$ cat src/rtl/dmem_access_unit.sv
// -----------------------------------------------------------------------------
// dmem_access_unit
// Memory-stage load/store sequencer between the pipeline and the data cache.
// A valid, aligned load or store is latched in IDLE (stall raised in that
// same cycle). The cache request is then held in ACCESS until dmem_resp
// arrives. COMPLETE pulses done and releases the pipeline.
// A malformed request produces a one-cycle err pulse and no cache traffic:
// misaligned, reserved funct3, or both control bits set.
// An optional response timeout also ends in err, with no done.
//
// Ports
//   clk           : clock, rising edge
//   rst           : asynchronous active-low reset
//   req_valid     : memory stage holds a valid instruction
//   dcache_read   : load control bit
//   dcache_write  : store control bit
//   funct3[2:0]   : width/sign (000 b, 001 h, 010 w, 100 bu, 101 hu)
//   addr[31:0]    : effective byte address
//   store_data    : rs2 value for stores
//   dmem_read     : cache read request (registered)
//   dmem_write    : cache write request (registered)
//   dmem_address  : word-aligned cache address (registered)
//   dmem_wdata    : lane-shifted store data (registered)
//   dmem_mbe[3:0] : byte enables (registered)
//   dmem_resp     : cache done strobe
//   dmem_rdata    : cache read word
//   stall         : pipeline freeze
//   load_data     : aligned, extended load result (registered)
//   done          : one-cycle completion pulse (registered)
//   err           : one-cycle fault pulse (registered)
// -----------------------------------------------------------------------------
module dmem_access_unit #(
  parameter int RESP_TIMEOUT = 255
) (
  input  logic        clk,
  input  logic        rst,
  input  logic        req_valid,
  input  logic        dcache_read,
  input  logic        dcache_write,
  input  logic [2:0]  funct3,
  input  logic [31:0] addr,
  input  logic [31:0] store_data,
  output logic        dmem_read,
  output logic        dmem_write,
  output logic [31:0] dmem_address,
  output logic [31:0] dmem_wdata,
  output logic [3:0]  dmem_mbe,
  input  logic        dmem_resp,
  input  logic [31:0] dmem_rdata,
  output logic        stall,
  output logic [31:0] load_data,
  output logic        done,
  output logic        err
);

  localparam logic [7:0] TIMEOUT_C  = 8'(RESP_TIMEOUT);
  localparam logic       TIMEOUT_EN = (RESP_TIMEOUT != 0);

  typedef enum logic [1:0] {
    ST_IDLE     = 2'd0,
    ST_ACCESS   = 2'd1,
    ST_COMPLETE = 2'd2
  } state_t;

  state_t      r_state, w_state_nxt;
  logic [7:0]  r_cnt, w_cnt_nxt;
  logic        r_dmem_read, w_dmem_read_nxt;
  logic        r_dmem_write, w_dmem_write_nxt;
  logic [31:0] r_dmem_address, w_dmem_address_nxt;
  logic [31:0] r_dmem_wdata, w_dmem_wdata_nxt;
  logic [3:0]  r_dmem_mbe, w_dmem_mbe_nxt;
  logic [31:0] r_load_data, w_load_data_nxt;
  logic        r_done, w_done_nxt;
  logic        r_err, w_err_nxt;
  logic [2:0]  r_funct3, w_funct3_nxt;
  logic [1:0]  r_addr_lo, w_addr_lo_nxt;

  logic        w_idle;
  logic        w_one_op;
  logic        w_any_op;
  logic        w_reserved;
  logic        w_misaligned;
  logic        w_accept;
  logic        w_bad;
  logic [3:0]  w_mbe;
  logic [31:0] w_wdata;
  logic [7:0]  w_cnt_inc;
  logic        w_timeout;

  // Select the addressed byte/half of the returned word and extend it.
  function automatic logic [31:0] f_load_extend(input logic [31:0] word,
                                                input logic [1:0]  lo,
                                                input logic [2:0]  f3);
    logic [31:0] sh;
    sh = word >> {lo, 3'b000};
    case (f3)
      3'b000:  f_load_extend = {{24{sh[7]}}, sh[7:0]};
      3'b001:  f_load_extend = {{16{sh[15]}}, sh[15:0]};
      3'b100:  f_load_extend = {24'h000000, sh[7:0]};
      3'b101:  f_load_extend = {16'h0000, sh[15:0]};
      default: f_load_extend = sh;
    endcase
  endfunction

  // Request decode. Width comes from funct3[1:0], so stores with funct3[2]
  // set behave like their unsigned-load width.
  assign w_idle       = (r_state == ST_IDLE);
  assign w_one_op     = dcache_read ^ dcache_write;
  assign w_any_op     = dcache_read | dcache_write;
  assign w_reserved   = (funct3[1:0] == 2'b11) | (funct3 == 3'b110);
  assign w_misaligned = ((funct3[1:0] == 2'b01) & addr[0]) |
                        ((funct3[1:0] == 2'b10) & (addr[1:0] != 2'b00));
  // rst gates acceptance so the combinational stall is low during reset.
  assign w_accept     = rst & w_idle & req_valid & w_one_op & ~w_reserved & ~w_misaligned;
  assign w_bad        = w_idle & req_valid & w_any_op & (~w_one_op | w_reserved | w_misaligned);
  assign w_wdata      = store_data << {addr[1:0], 3'b000};

  // Timeout fires on the ACCESS cycle whose count reaches RESP_TIMEOUT.
  assign w_cnt_inc    = r_cnt + 8'd1;
  assign w_timeout    = TIMEOUT_EN & (w_cnt_inc == TIMEOUT_C);

  // Byte-enable generation for the incoming request.
  always_comb begin
    w_mbe = 4'b1111;
    if (dcache_read) begin
      w_mbe = 4'b1111;
    end else begin
      case (funct3[1:0])
        2'b00:   w_mbe = 4'b0001 << addr[1:0];
        2'b01:   w_mbe = 4'b0011 << addr[1:0];
        default: w_mbe = 4'b1111;
      endcase
    end
  end

  // Next-state and next-register logic for the access FSM.
  always_comb begin
    w_state_nxt        = r_state;
    w_cnt_nxt          = r_cnt;
    w_dmem_read_nxt    = r_dmem_read;
    w_dmem_write_nxt   = r_dmem_write;
    w_dmem_address_nxt = r_dmem_address;
    w_dmem_wdata_nxt   = r_dmem_wdata;
    w_dmem_mbe_nxt     = r_dmem_mbe;
    w_load_data_nxt    = r_load_data;
    w_funct3_nxt       = r_funct3;
    w_addr_lo_nxt      = r_addr_lo;
    w_done_nxt         = 1'b0;
    w_err_nxt          = 1'b0;
    case (r_state)
      ST_IDLE: begin
        if (w_accept) begin
          w_state_nxt        = ST_ACCESS;
          w_cnt_nxt          = 8'd0;
          w_dmem_read_nxt    = dcache_read;
          w_dmem_write_nxt   = dcache_write;
          w_dmem_address_nxt = {addr[31:2], 2'b00};
          w_dmem_wdata_nxt   = w_wdata;
          w_dmem_mbe_nxt     = w_mbe;
          w_funct3_nxt       = funct3;
          w_addr_lo_nxt      = addr[1:0];
        end else if (w_bad) begin
          w_err_nxt = 1'b1;
        end else begin
          w_err_nxt = 1'b0;
        end
      end
      ST_ACCESS: begin
        // A response on the timeout cycle still completes normally.
        if (dmem_resp) begin
          w_state_nxt      = ST_COMPLETE;
          w_dmem_read_nxt  = 1'b0;
          w_dmem_write_nxt = 1'b0;
          w_done_nxt       = 1'b1;
          if (r_dmem_read) begin
            w_load_data_nxt = f_load_extend(dmem_rdata, r_addr_lo, r_funct3);
          end else begin
            w_load_data_nxt = r_load_data;
          end
        end else if (w_timeout) begin
          w_state_nxt      = ST_IDLE;
          w_dmem_read_nxt  = 1'b0;
          w_dmem_write_nxt = 1'b0;
          w_err_nxt        = 1'b1;
        end else begin
          w_cnt_nxt = w_cnt_inc;
        end
      end
      ST_COMPLETE: begin
        w_state_nxt = ST_IDLE;
      end
      default: begin
        w_state_nxt      = ST_IDLE;
        w_dmem_read_nxt  = 1'b0;
        w_dmem_write_nxt = 1'b0;
      end
    endcase
  end

  // State and output registers.
  always_ff @(posedge clk or negedge rst) begin
    if (!rst) begin
      r_state        <= ST_IDLE;
      r_cnt          <= 8'd0;
      r_dmem_read    <= 1'b0;
      r_dmem_write   <= 1'b0;
      r_dmem_address <= 32'h0000_0000;
      r_dmem_wdata   <= 32'h0000_0000;
      r_dmem_mbe     <= 4'b0000;
      r_load_data    <= 32'h0000_0000;
      r_done         <= 1'b0;
      r_err          <= 1'b0;
      r_funct3       <= 3'b000;
      r_addr_lo      <= 2'b00;
    end else begin
      r_state        <= w_state_nxt;
      r_cnt          <= w_cnt_nxt;
      r_dmem_read    <= w_dmem_read_nxt;
      r_dmem_write   <= w_dmem_write_nxt;
      r_dmem_address <= w_dmem_address_nxt;
      r_dmem_wdata   <= w_dmem_wdata_nxt;
      r_dmem_mbe     <= w_dmem_mbe_nxt;
      r_load_data    <= w_load_data_nxt;
      r_done         <= w_done_nxt;
      r_err          <= w_err_nxt;
      r_funct3       <= w_funct3_nxt;
      r_addr_lo      <= w_addr_lo_nxt;
    end
  end

  assign dmem_read    = r_dmem_read;
  assign dmem_write   = r_dmem_write;
  assign dmem_address = r_dmem_address;
  assign dmem_wdata   = r_dmem_wdata;
  assign dmem_mbe     = r_dmem_mbe;
  assign load_data    = r_load_data;
  assign done         = r_done;
  assign err          = r_err;
  assign stall        = w_accept | (r_state == ST_ACCESS);

endmodule

$ cat config.mk
export PLATFORM = ihp-sg13g2
export DESIGN_NAME = dmem_access_unit
export DESIGN_NICKNAME = d
export VERILOG_FILES = /design/src/rtl/dmem_access_unit.sv
export SDC_FILE = /design/constraint.sdc
export NUM_CORES = 1
export LEC_CHECK = 0
export ABC_CLOCK_PERIOD_IN_PS = 1600
export BUFFER_PORTS_ARGS = -buffer_cell sg13g2_buf_2
export CORE_ASPECT_RATIO = 1.1
export CORE_UTILIZATION = 48
export CTS_BUF_LIST = sg13g2_buf_8
export DETAILED_ROUTE_END_ITERATION = 8
export PLACE_DENSITY = 0.78
export RECOVER_POWER = 50
export SYNTH_ARGS = -nofsm -noshare
export SYNTH_HDL_FRONTEND = slang
export SYNTH_SLANG_ARGS = --single-unit
$ cat constraint.sdc
create_clock -name clk -period 1.6 [get_ports clk]
set_clock_uncertainty 0.1 [all_clocks]
set_input_delay 0.32 -clock clk [delete_from_list [all_inputs] [get_ports clk]]
set_output_delay 0.32 -clock clk [all_outputs]
set_load 0.005 [all_outputs]
==> results of run 1 <==
==> Yosys cell counts (all sizes together) <==
library cell	count	area, sq um
a21o	13	165.1
a21oi	37	352.0
a221oi	1	14.52
a22oi	33	358.0
and2	24	217.7
buf	42	555.2
dfrbpq	117	5732
inv	35	190.5
mux2	74	1343
nand2	84	613.3
nand2b	4	36.29
nand3	1	9.072
nand3b	1	12.70
nand4	2	21.77
nor2	13	97.98
nor2b	20	181.4
nor3	13	176.0
nor4	5	65.32
o21ai	49	444.5
or2	2	18.14
or4	3	43.55
tielo	1	7.258
==> layer usage <==
metal   GRT usage  wire (um)  part of all wire
Metal2     0.2608      13980              0.53
Metal3     0.1553      11340              0.43
Metal4   0.002258        810             0.031
Metal5          0          4           0.00015
==> state kept, by name, indices dropped and copies added (netlist names), 2 cells and up <==
register,flops
r_addr_lo,2
dmem_mbe,4
dmem_address,30
dmem_wdata,32
r_cnt,8
r_funct3,3
load_data,32
r_state,2
==> power by group through the flow <==
stage          registers [uW]  clock network (uW)  logic, uW
2_1_floorplan            5200                   0        843
3_3_place_gp             5260                   0       1700
3_5_place_dp             5290                   0       1760
4_1_cts                  5270                3290       1770
5_1_grt                  5320                3450       1810
6_report                 5250                3270       1630
==> worst paths after layout <==
| path | slack (ns) | cells past startpoint | startpoint | end |
|---|---|---|---|---|
| hold reg to reg | 0.19 | 2 | dmem_wdata[5]$_DFFE_PN0P_ | dmem_wdata[5]$_DFFE_PN0P_ |
| max in group asynchronous | 0.29 | 5 | rst | dmem_address[9]$_DFFE_PN0P_ |
| hold / removal | 0.11 | 3 | dcache_write | dmem_write$_DFFE_PN0P_ |
| setup reg to reg | 0.11 | 5 | r_state[0]$_DFFE_PN0P_ | r_cnt[7]$_DFFE_PN0P_ |
| min in group asynchronous | 0.39 | 2 | rst | dmem_wdata[19]$_DFFE_PN0P_ |
| setup / recovery | 0.11 | 5 | r_state[0]$_DFFE_PN0P_ | r_cnt[7]$_DFFE_PN0P_ |
==> worst max-delay path: stages (launching register included) <==
cell and delay [ns]:
sg13g2_dfrbpq_1 0.23, sg13g2_nor2b_1 0.20, sg13g2_nand2b_1 0.17, sg13g2_a21o_1 0.23
sg13g2_nor4_1 0.24, sg13g2_mux2_1 0.20
==> per-stage QoR <==
stage / TNS, ns / instances / worst slack [ns]
2_1_floorplan: 0 / 575 / 0.03972
3_3_place_gp: -0.0001771 / 831 / -0.0001771
3_5_place_dp: -1.136 / 831 / -0.06328
4_1_cts: 0 / 892 / 0.09100
5_1_grt: 0 / 892 / 0.05655
6_report: 0 / 892 / 0.1144
==> logic make-up after synthesis <==
logic type | synth area share
flops | 0.5379
buf+inv | 0.06999
compound gates | 0.1252
other cells | 0.0006812
mux | 0.1260
simple gates | 0.1401
==> area by class of cell <==
class / count / area [sq um]
Multi-Input combinational cell: 379 / 4179
Clock inverter: 11 / 59.88
Timing Repair Buffer: 299 / 2489
Clock buffer: 49 / 1156
Inverter: 35 / 190.5
Sequential cell: 117 / 5732
Fill cell: 1085 / 7590
Tie cell: 2 / 14.52
==> timing repair <==
action                                  in CTS  in global routing
endpoints found under the setup margin       1                  1
pin swaps                                    1                  0
gates resized for setup                      0                  1
setup buffers                                1                  0
==> summary.log, run 1 <==
qor: critical_path.path_max_fanout 7
qor: power_and_ir_drop.power.static_leakage 0.5720 uW
qor: power_and_ir_drop.powerDensity 734.7 mW/mm^2
qor: global_route.global_route.usage.total 0.1017
qor: placed_design.gp_congestion 0.6253
qor: clock_network.cts_made_buffers 49
qor: synth.syn_avg_cell_area 18.56 sq um
qor: timing.hold_slack 0.1083 ns
qor: final_layout.mostFrequentLayoutCell sg13g2_buf_1
qor: critical_path.critical_path_class register to register
qor: critical_path.worst-endpoint-required 1.67 ns
qor: clock_network.clockBufferDepth 3
qor: global_route.antenna_found_initial 0
qor: critical_path.critical_path.endpoint_type register
qor: synth.synthesis.area 0.01066 sq mm
qor: floorplan.dieArea 0.03387 sq mm
qor: final_layout.final_design_area_no_fill 0.01382 sq mm
qor: floorplan.top_level_ports 210
qor: detailed_routing.via_per_inst 5.914
qor: final_layout.final_util 0.6455
qor: detailed_routing.drt-pass1-iter-count 4
qor: power_and_ir_drop.p_int 8013 uW
qor: clock_network.clock_latency_reported_for_the_late_side_of_the_worst_skew_pair 0.29 ns
qor: detailed_routing.vias 5275
qor: floorplan.initial_util 0.4977
qor: power_and_ir_drop.vdd.ir_drop.worst 28880 uV
qor: flow_run.max_cap_viol_count 0
qor: placed_design.placed_area 0.01276 sq mm
qor: detailed_routing.first_iter_violations 344
qor: timing.drv_slew 0
qor: timing.final_worst_path_period_need 1.486 ns
qor: timing.hold_viol_final 0
qor: floorplan.die_height 191.3 um
qor: timing.fmax 673.1 MHz
qor: worst_hold_path.hp-class input pin to register
qor: synth.synth-seq-cells 117
qor: placed_design.place_hpwl 21.52 mm
qor: power_and_ir_drop.clock_power_share 0.322
qor: final_layout.nets 988
qor: synth.synth_seq_area_share 0.5379
qor: outcome.run_status finished with violations
qor: power_and_ir_drop.comb_power_share 0.161
qor: floorplan.placement_rows 40
qor: global_route.vias_in_the_first_global_route 5461
qor: timing.rsz0062_at_grt false
qor: floorplan.floorplan.core_area 0.02141 sq mm
qor: synth.postSynthCellCount 574
qor: placed_design.placement.io_buffers 207
qor: final_layout.num_antenna_cells 0
qor: detailed_routing.wl 26.14 mm
qor: clock_network.clock_sink_count 117
qor: final_layout.layout-area-overhead-vs-synth 29.70%
qor: clock_network.post_cts_hold_buffer_count 0
qor: power_and_ir_drop.power.switching 2140 uW
qor: global_route.first_pass_grt_wire_length 39.05 mm
qor: detailed_routing.routed_wl_per_cell 29.30 um
qor: final_layout.post_route_cells_drive_above_1_share 0.2276
qor: clock_network.clk_transition_reported_paths 0.02 ns
qor: floorplan.num_tap_cells 0
qor: critical_path.timing.critical_path.arrival 1.56 ns
qor: timing.slew_headroom 0.8638
qor: global_route.grt_start_max_net_pins 17
qor: outcome.failed_checks fanout limit
qor: detailed_routing.remaining_drc_errors 0
qor: timing.finalCritPeriodShare 0.9285
qor: clock_network.tritoncts done
qor: power_and_ir_drop.flop_pwr_share 0.517
qor: floorplan.floorplan.die.width 177.1 um
qor: clock_network.ctsHtreeMaxLevel 5
qor: timing.worst_slew_pin_tran 0.3415 ns
qor: power_and_ir_drop.p_total 10150 uW
qor: clock_network.cts.root.buffer_cell sg13g2_buf_8
qor: critical_path.crit_path_start_kind register
qor: timing.setup-violations-final 0
qor: power_and_ir_drop.switching_share 0.2108
qor: synth.synth.lib_cells_used.distinct 31
qor: detailed_routing.antenna_violating_nets_post_route 0
qor: synth.yosys_warns 1
qor: global_route.global_route.overflow_total 0
qor: final_layout.layout_common_cells sg13g2_buf_1 (161), sg13g2_buf_2 (127), sg13g2_dfrbpq_1 (117)
qor: timing.fanout_violations 1
No activity file was read; power rests on OpenSTA's default activity.
==> inputs of run 2 (changes only) <==
==> constraint.sdc (replaced) <==
create_clock -name clk -period 1.6 [get_ports clk]
set_clock_uncertainty 0.1 [all_clocks]
set_input_delay 0.08 -clock clk [delete_from_list [all_inputs] [get_ports clk]]
set_output_delay 0.08 -clock clk [all_outputs]
set_load 0.005 [all_outputs]
==> run 2 against run 1 <==
  * The run still ends with fanout limit unresolved
  * Critical path type is now input pin to register
  * Non-clock buffer count is 51 higher
  * Die area stayed put
  * Largest cell class unchanged
  * Setup slack worse by 0.026 ns
  * Maximum frequency shrank 1.7%
  * Sequential share of layout area is 2.6 points lower
  * Critical endpoint is now dmem_wdata[29]$_DFFE_PN0P_
  * Via count up 4.5%
  * Sequential power hardly changed
  * Combinational power is 4% higher
  * Power increased by 1.0%
  * Design area increased by 6.8%
==> summary.log, run 2 (synthesized netlist as in run 1, its figures left out) <==
qor: timing.hold_viol_final 0
qor: power_and_ir_drop.power.static_leakage 0.5384 uW
qor: timing.final_worst_path_period_need 1.511 ns
qor: timing.rsz0062_at_grt false
qor: critical_path.critical_path.endpoint_type register
qor: power_and_ir_drop.flop_pwr_share 0.511
qor: global_route.gr-max-usage-layer Metal2
qor: global_route.vias_in_the_first_global_route 5748
qor: final_layout.post_route_cells_drive_above_1_share 0.1898
qor: final_layout.layout-area-overhead-vs-synth 38.48%
qor: outcome.failed_checks fanout limit
qor: timing.fanout_violations 1
qor: floorplan.floorplan.die.width 177.1 um
qor: power_and_ir_drop.switching_share 0.2124
qor: outcome.run_status finished with violations
qor: placed_design.placement.io_buffers 207
qor: timing.slew_headroom 0.8667
qor: clock_network.clk_transition_reported_paths 0.02 ns
qor: power_and_ir_drop.powerDensity 695.0 mW/mm^2
qor: final_layout.layout_common_cells sg13g2_buf_1 (164), sg13g2_dfrbpq_1 (117), sg13g2_buf_2 (109)
qor: final_layout.final_util 0.6892
qor: final_layout.nets 1039
qor: critical_path.cpMaxStageDelayCell sg13g2_dlygate4sd3_1
qor: timing.fmax 661.7 MHz
qor: detailed_routing.remaining_drc_errors 0
qor: placed_design.place_hpwl 19.91 mm
qor: final_layout.num_antenna_cells 0
qor: placed_design.placed_area 0.01258 sq mm
qor: power_and_ir_drop.p_int 8076 uW
qor: power_and_ir_drop.clock_power_share 0.324
qor: global_route.global_route.overflow_total 0
qor: clock_network.clockBufferDepth 3
qor: critical_path.critical_path.n_buffers_inverters 4
qor: critical_path.crit_path_start_kind input pin
qor: detailed_routing.via_per_inst 5.847
qor: timing.sum_of_negative_setup_slack 0 ns
qor: placed_design.gp_congestion 0.6059
qor: timing.drv_slew 0
qor: global_route.grt_util_metal4 0.004118
qor: global_route.use_metal3 0.1598
qor: final_layout.final_design_area_no_fill 0.01476 sq mm
qor: power_and_ir_drop.comb_power_share 0.166
qor: power_and_ir_drop.p_total 10260 uW
qor: worst_hold_path.hp-class input pin to register
qor: floorplan.placement_rows 40
qor: detailed_routing.first_iter_violations 427
qor: timing.setup-violations-final 0
qor: floorplan.top_level_ports 210
qor: clock_network.ctsHtreeMaxLevel 5
qor: global_route.antenna_found_initial 0
qor: worst_hold_path.holdPathStages 4
qor: clock_network.clock_sink_count 117
qor: power_and_ir_drop.power.switching 2179 uW
qor: critical_path.timing.critical_path.cells dlygate4sd3_1, buf_2, or4_1, a221oi_1, buf_1, and2_1, buf_2, mux2_1
qor: detailed_routing.antenna_violating_nets_post_route 0
qor: critical_path.path_max_fanout 8
qor: final_layout.nFillCells 1007
qor: flow_run.max_cap_viol_count 0
qor: clock_network.clock_latency_reported_for_the_late_side_of_the_worst_skew_pair 0.30 ns
qor: critical_path.critPathTopFamily buffers and inverters
qor: floorplan.dieArea 0.03387 sq mm
qor: global_route.first_pass_grt_wire_length 41.00 mm
qor: clock_network.cts.root.buffer_cell sg13g2_buf_8
qor: critical_path.critical_path.max_stage_delay 0.36 ns
qor: critical_path.worst_r2r_path_depth 7
qor: critical_path.worst-endpoint-required 1.67 ns
qor: final_layout.mostFrequentLayoutCell sg13g2_buf_1
qor: clock_network.tritoncts done
qor: clock_network.cts_made_buffers 49
qor: floorplan.num_tap_cells 0
qor: global_route.global_route.usage.total 0.1059
qor: placed_design.place_worst_setup_slack 0.1614 ns
qor: timing.finalCritPeriodShare 0.9446
qor: detailed_routing.wl 26.65 mm
qor: critical_path.worst-path-stages 8
qor: detailed_routing.drt-pass1-iter-count 4
qor: timing.worst_slew_pin_tran 0.3344 ns
qor: global_route.metal2_usage 0.2719
qor: floorplan.initial_util 0.4977
qor: timing.final.setup.worst_slack 0.08870 ns
qor: power_and_ir_drop.vdd.ir_drop.worst 9806 uV
qor: floorplan.floorplan.core_area 0.02141 sq mm
qor: floorplan.die_height 191.3 um
qor: detailed_routing.vias 5514
qor: critical_path.critical_path.most_common_cell sg13g2_buf_2
qor: global_route.grt_start_max_net_pins 17
qor: critical_path.critical_path_class input pin to register
qor: critical_path.timing.critical_path.arrival 1.58 ns
qor: detailed_routing.routed_wl_per_cell 28.26 um
-- run 2: cell types whose count changed in the layout (fill, tap and decap cells not counted), sizes merged --
cell	before	now
buf	348	329
dlygate4sd3	0	70
-- run 2: power by group through the flow --
stage                     combinational, uW  clock, uW  sequential [uW]
after floorplan                         840          0             5200
after global placement                 1680          0             5250
after detailed placement               1720          0             5270
after CTS                              1840       3330             5250
after global routing                   1880       3510             5300
final                                  1700       3320             5240
-- run 2: path summary, 6_finish.rpt --
kind,from,slack [ns],to
max,funct3[0],0.09,dmem_wdata[29]$_DFFE_PN0P_
min,addr[0],0.02,dmem_mbe[2]$_DFFE_PN0P_
max reg2reg,r_state[0]$_DFFE_PN0P_,0.16,load_data[8]$_DFFE_PN0P_
min reg2reg,dmem_wdata[3]$_DFFE_PN0P_,0.18,dmem_wdata[3]$_DFFE_PN0P_
max in group asynchronous,rst,0.30,dmem_address[19]$_DFFE_PN0P_
min in group asynchronous,rst,0.31,dmem_wdata[12]$_DFFE_PN0P_
-- run 2: stage by stage --
step	hold WS [ns]	std cells
2_1_floorplan	0.06654	575
3_3_place_gp	0.1619	813
3_5_place_dp	0.1595	813
4_1_cts	0.008953	943
5_1_grt	0.02595	943
6_report	0.01870	943
-- run 2: worst register-to-register path, stage by stage (launching register included) --
cell	delay, ns
sg13g2_dfrbpq_1	0.22
sg13g2_nor2b_1	0.19
sg13g2_and2_1	0.14
sg13g2_nand2_1	0.12
sg13g2_buf_4	0.14
sg13g2_buf_1	0.16
sg13g2_buf_1	0.12
sg13g2_a22oi_1	0.10
-- run 2: what timing repair did --
action,4_1_cts,5_1_grt
endpoints found under the hold margin,87,0
setup endpoints to repair,0,1
gates resized for setup,0,1
hold buffers,70,0
setup buffers,0,0
-- run 2: layout make-up --
| class | instances | area (sq um) | share of cell area |
|---|---|---|---|
| Clock inverter | 11 | 59.88 | 0.004058 |
| Tie cell | 2 | 14.52 | 0.0009836 |
| Timing Repair Buffer | 350 | 3433 | 0.2326 |
| Inverter | 35 | 190.5 | 0.01291 |
| Multi-Input combinational cell | 379 | 4171 | 0.2827 |
| Sequential cell | 117 | 5732 | 0.3884 |
| Clock buffer | 49 | 1156 | 0.07832 |
-- run 2: layer usage --
layer | wire length [um] | vias to the layer above
Metal5 | 0 | -
Metal4 | 1130 | 0
Metal3 | 11340 | 174
Metal2 | 14180 | 2552
Metal1 | - | 2788
==> inputs of run 3 (changes only) <==
--- a/config.mk
+++ b/config.mk
@@ -5,6 +5,7 @@
 export SDC_FILE = /design/constraint.sdc
 export NUM_CORES = 1
 export LEC_CHECK = 0
+export ABC_AREA = 1
 export ABC_CLOCK_PERIOD_IN_PS = 1600
 export BUFFER_PORTS_ARGS = -buffer_cell sg13g2_buf_2
 export CORE_ASPECT_RATIO = 1.1
==> run 3 against run 2 <==
  * The flow still finishes with violations (fanout limit)
  * Combinational power is essentially flat
  * Sequential share of layout area shrank 0.32 points
  * Setup slack lost 0.083 ns
  * Count of clock-buffer cells in the layout is the same
  * Hold slack gained 0.00090 ns
  * Register-to-register slack is essentially flat
  * Power grew 1.5%
==> summary.log, run 3 <==
qor: critical_path.critPathTopFamily buffers and inverters
qor: worst_hold_path.holdPathStages 5
qor: power_and_ir_drop.power.static_leakage 0.5248 uW
qor: timing.hold_viol_final 0
qor: synth.yosys-top-cells-area sg13g2_dfrbpq_1 (55%), sg13g2_mux2_1 (7.8%), sg13g2_o21ai_1 (7.0%), sg13g2_nand2_1 (6.9%), sg13g2_nor2_1 (6.0%)
qor: flow_run.max_cap_viol_count 0
qor: timing.drv_slew 0
qor: final_layout.num_antenna_cells 0
qor: global_route.first_pass_grt_wire_length 46.19 mm
qor: synth.yosys_warns 1
qor: final_layout.mostFrequentLayoutCell sg13g2_buf_1
qor: critical_path.critical_path.n_buffers_inverters 6
qor: final_layout.final_util 0.7021
qor: floorplan.floorplan.die.width 175.8 um
qor: final_layout.layout_common_cells sg13g2_buf_1 (161), sg13g2_buf_2 (118), sg13g2_dfrbpq_1 (117)
qor: timing.setup-violations-final 0
qor: outcome.failed_checks fanout limit
qor: detailed_routing.wl 31.03 mm
qor: timing.final_worst_path_period_need 1.594 ns
qor: global_route.antenna_found_initial 0
qor: critical_path.critical_path_class input pin to register
qor: floorplan.initial_util 0.4942
qor: power_and_ir_drop.p_total 10410 uW
qor: final_layout.post_route_cells_drive_above_1_share 0.1845
qor: synth.synth.lib_cells_used.distinct 25
qor: critical_path.crit_path_start_kind input pin
qor: floorplan.num_tap_cells 0
qor: power_and_ir_drop.vdd.ir_drop.worst 9890 uV
qor: clock_network.cts.root.buffer_cell sg13g2_buf_8
qor: detailed_routing.antenna_violating_nets_post_route 0
qor: synth.synth.cells.most_frequent sg13g2_dfrbpq_1 (117), sg13g2_nand2_1 (100), sg13g2_nor2_1 (86), sg13g2_o21ai_1 (81), sg13g2_mux2_1 (45)
qor: floorplan.top_level_ports 210
qor: critical_path.critical_path.endpoint_type register
qor: final_layout.layout-area-overhead-vs-synth 42.08%
qor: detailed_routing.dr_wl_metal4 2.319 mm
qor: synth.synth-seq-cells 117
qor: synth.syn_avg_cell_area 16.39 sq um
qor: critical_path.crit-reg2reg-capture load_data[19]$_DFFE_PN0P_
qor: detailed_routing.remaining_drc_errors 0
qor: global_route.global_route.usage.total 0.1240
qor: critical_path.worst_r2r_path_depth 10
qor: synth.synth_top_area_frac 0.5473
qor: clock_network.clockBufferDepth 3
qor: floorplan.die_height 189.9 um
qor: worst_hold_path.hp-class input pin to register
qor: timing.worst_slew_pin_tran 0.2594 ns
qor: synth.synth_seq_area_share 0.5473
qor: worst_hold_path.hold_path_end load_data[3]$_DFFE_PN0P_
qor: global_route.vias_in_the_first_global_route 6215
qor: critical_path.regToRegSetupSlack 0.17 ns
qor: clock_network.clock_sink_count 117
qor: detailed_routing.wirelength_metal2 15.29 mm
qor: timing.slew_headroom 0.8966
qor: detailed_routing.drt-pass1-iter-count 5
qor: clock_network.clk_transition_reported_paths 0.02 ns
qor: detailed_routing.routed_wl_per_cell 30.45 um
qor: detailed_routing.first_iter_violations 444
qor: clock_network.ctsHtreeMaxLevel 5
qor: global_route.grt_start_max_net_pins 17
qor: final_layout.nFillCells 959
qor: synth.synth_largest_area_cell sg13g2_dfrbpq_1
qor: synth.synth_comb_area_leader simple AND/OR/NAND/NOR gates
qor: synth.postSynthCellCount 639
qor: synth.synth_simple_gate_area_share 0.1857
qor: floorplan.dieArea 0.03339 sq mm
qor: synth.post_synthesis_compound_gate_area_fraction 0.1198
qor: critical_path.critical_path.most_common_cell sg13g2_buf_2
qor: timing.finalCritPeriodShare 0.9961
qor: global_route.global_route.overflow_total 0
qor: power_and_ir_drop.powerDensity 699.7 mW/mm^2
qor: clock_network.cts_made_buffers 49
qor: placed_design.placed_area 0.01261 sq mm
qor: synth.synth.mux.area_fraction 0.07797
qor: floorplan.floorplan.core_area 0.02119 sq mm
qor: critical_path.critical_path.max_stage_delay 0.41 ns
qor: critical_path.crit-reg2reg-launch r_state[0]$_DFFE_PN0P_
qor: synth.synthesis.area 0.01047 sq mm
qor: detailed_routing.vias 6110
qor: placed_design.place_hpwl 19.92 mm
qor: synth.synth-xor-area-share 0.006930
qor: critical_path.timing.critical_path.cells dlygate4sd3_1, buf_2, nor2_2, buf_2, buf_2, buf_2, a22oi_1, dlygate4sd3_1, mux2_1
qor: final_layout.nets 1115
qor: timing.hold_slack 0.01959 ns
qor: detailed_routing.via_per_inst 5.996
qor: critical_path.timing.critical_path.arrival 1.67 ns
qor: clock_network.clock_latency_reported_for_the_late_side_of_the_worst_skew_pair 0.30 ns
qor: critical_path.path_max_fanout 6
qor: critical_path.worst-endpoint-required 1.68 ns
qor: placed_design.placement.io_buffers 207
qor: timing.fanout_violations 1
qor: floorplan.placement_rows 40
qor: synth.post-synth-top-count-cell sg13g2_dfrbpq_1
qor: timing.fmax 627.4 MHz
qor: placed_design.gp_congestion 0.6081
qor: detailed_routing.metal3WireLength 13.35 mm
qor: outcome.run_status finished with violations
qor: worst_hold_path.min_from dmem_rdata[3]
qor: clock_network.tritoncts done
qor: final_layout.final_design_area_no_fill 0.01488 sq mm
qor: critical_path.cpMaxStageDelayCell sg13g2_dlygate4sd3_1
qor: synth.synth_flop_cell sg13g2_dfrbpq_1
==> run 3: cell types whose count changed in the layout (fill, tap and decap cells not counted), moves of 9 or more <==
cell / delta
sg13g2_a22oi_1: -16
sg13g2_nor2b_1: -17
sg13g2_and2_1: -24
sg13g2_inv_1: +10
sg13g2_o21ai_1: +32
sg13g2_nand2b_1: +11
sg13g2_nand2_1: +17
sg13g2_nand3_1: +19
sg13g2_buf_2: +9
sg13g2_mux2_1: -29
sg13g2_nor2_1: +74
==> run 3: final cells by class <==
class / count / area (sq um) / area share
flip-flops and latches: 117 / 5732 / 0.3852
multi-input cells: 431 / 4090 / 0.2748
repair buffers: 357 / 3533 / 0.2374
clock buffers: 49 / 1156 / 0.07767
inverters: 52 / 295.7 / 0.01988
clock inverters: 11 / 59.88 / 0.004024
tie cells: 2 / 14.52 / 0.0009755
==> run 3: worst max-delay path by stage <==
stage | start | endpoint | slack [ns] | cells past startpoint
2_1_floorplan | r_cnt[1]$_DFFE_PN0P_ | r_cnt[3]$_DFFE_PN0P_ | 0.36 | 11
6_report | addr[1] | dmem_wdata[22]$_DFFE_PN0P_ | 0.006 | 9
3_5_place_dp | r_state[1]$_DFFE_PN0P_ | dmem_wdata[27]$_DFFE_PN0P_ | 0.14 | 10
5_1_grt | addr[1] | dmem_wdata[29]$_DFFE_PN0P_ | -0.01 | 11
3_3_place_gp | r_state[1]$_DFFE_PN0P_ | dmem_address[2]$_DFFE_PN0P_ | 0.22 | 8
4_1_cts | addr[1] | stall | 0.04 | 9
==> run 3: cell families (layout without fill, tap and decap cells) <==
group	after synthesis	in the layout
AO/OA/AOI/OAI	133	133
XOR/XNOR	5	5
buffers and inverters	90	469
flip-flops	117	117
multiplexers	45	45
other	1	2
AND/OR/NAND/NOR	248	248
==> run 3: stage by stage <==
step                setup slack (ns)  setup TNS (ns)  instances
floorplan                     0.3620               0        640
global placement              0.2200               0        883
detailed placement            0.1415               0        884
CTS                          0.03798               0       1017
global route                -0.01187        -0.04160       1019
finish                      0.006174               0       1019
==> run 3: power by group <==
part | switching [uW] | internal [uW] | total (uW)
Sequential | 327 | 5000 | 5330
Combinational | 898 | 829 | 1730
Clock | 1100 | 2260 | 3360
==> run 3: worst min-delay path, delay by kind of cell <==
family,cells,cell delay [ns]
compound gates,3,0.20
buf+inv,1,0.06
simple gates,1,0.05
==> run 3: repair_timing <==
item                                    CTS  global route
setup buffers                             0             1
endpoints found under the setup margin    0            25
hold endpoints to repair                 73             1
gates resized for setup                   0             9
hold buffers                             73             1
==> run 3: per-layer routing <==
layer / up-vias / part of all wire / track usage
Metal2: 2835 / 0.49 / 0.3110
Metal4: 8 / 0.075 / 0.01442
Metal3: 315 / 0.43 / 0.1857
Metal5: - / 0.0019 / 0
Metal1: 2952 / - / -
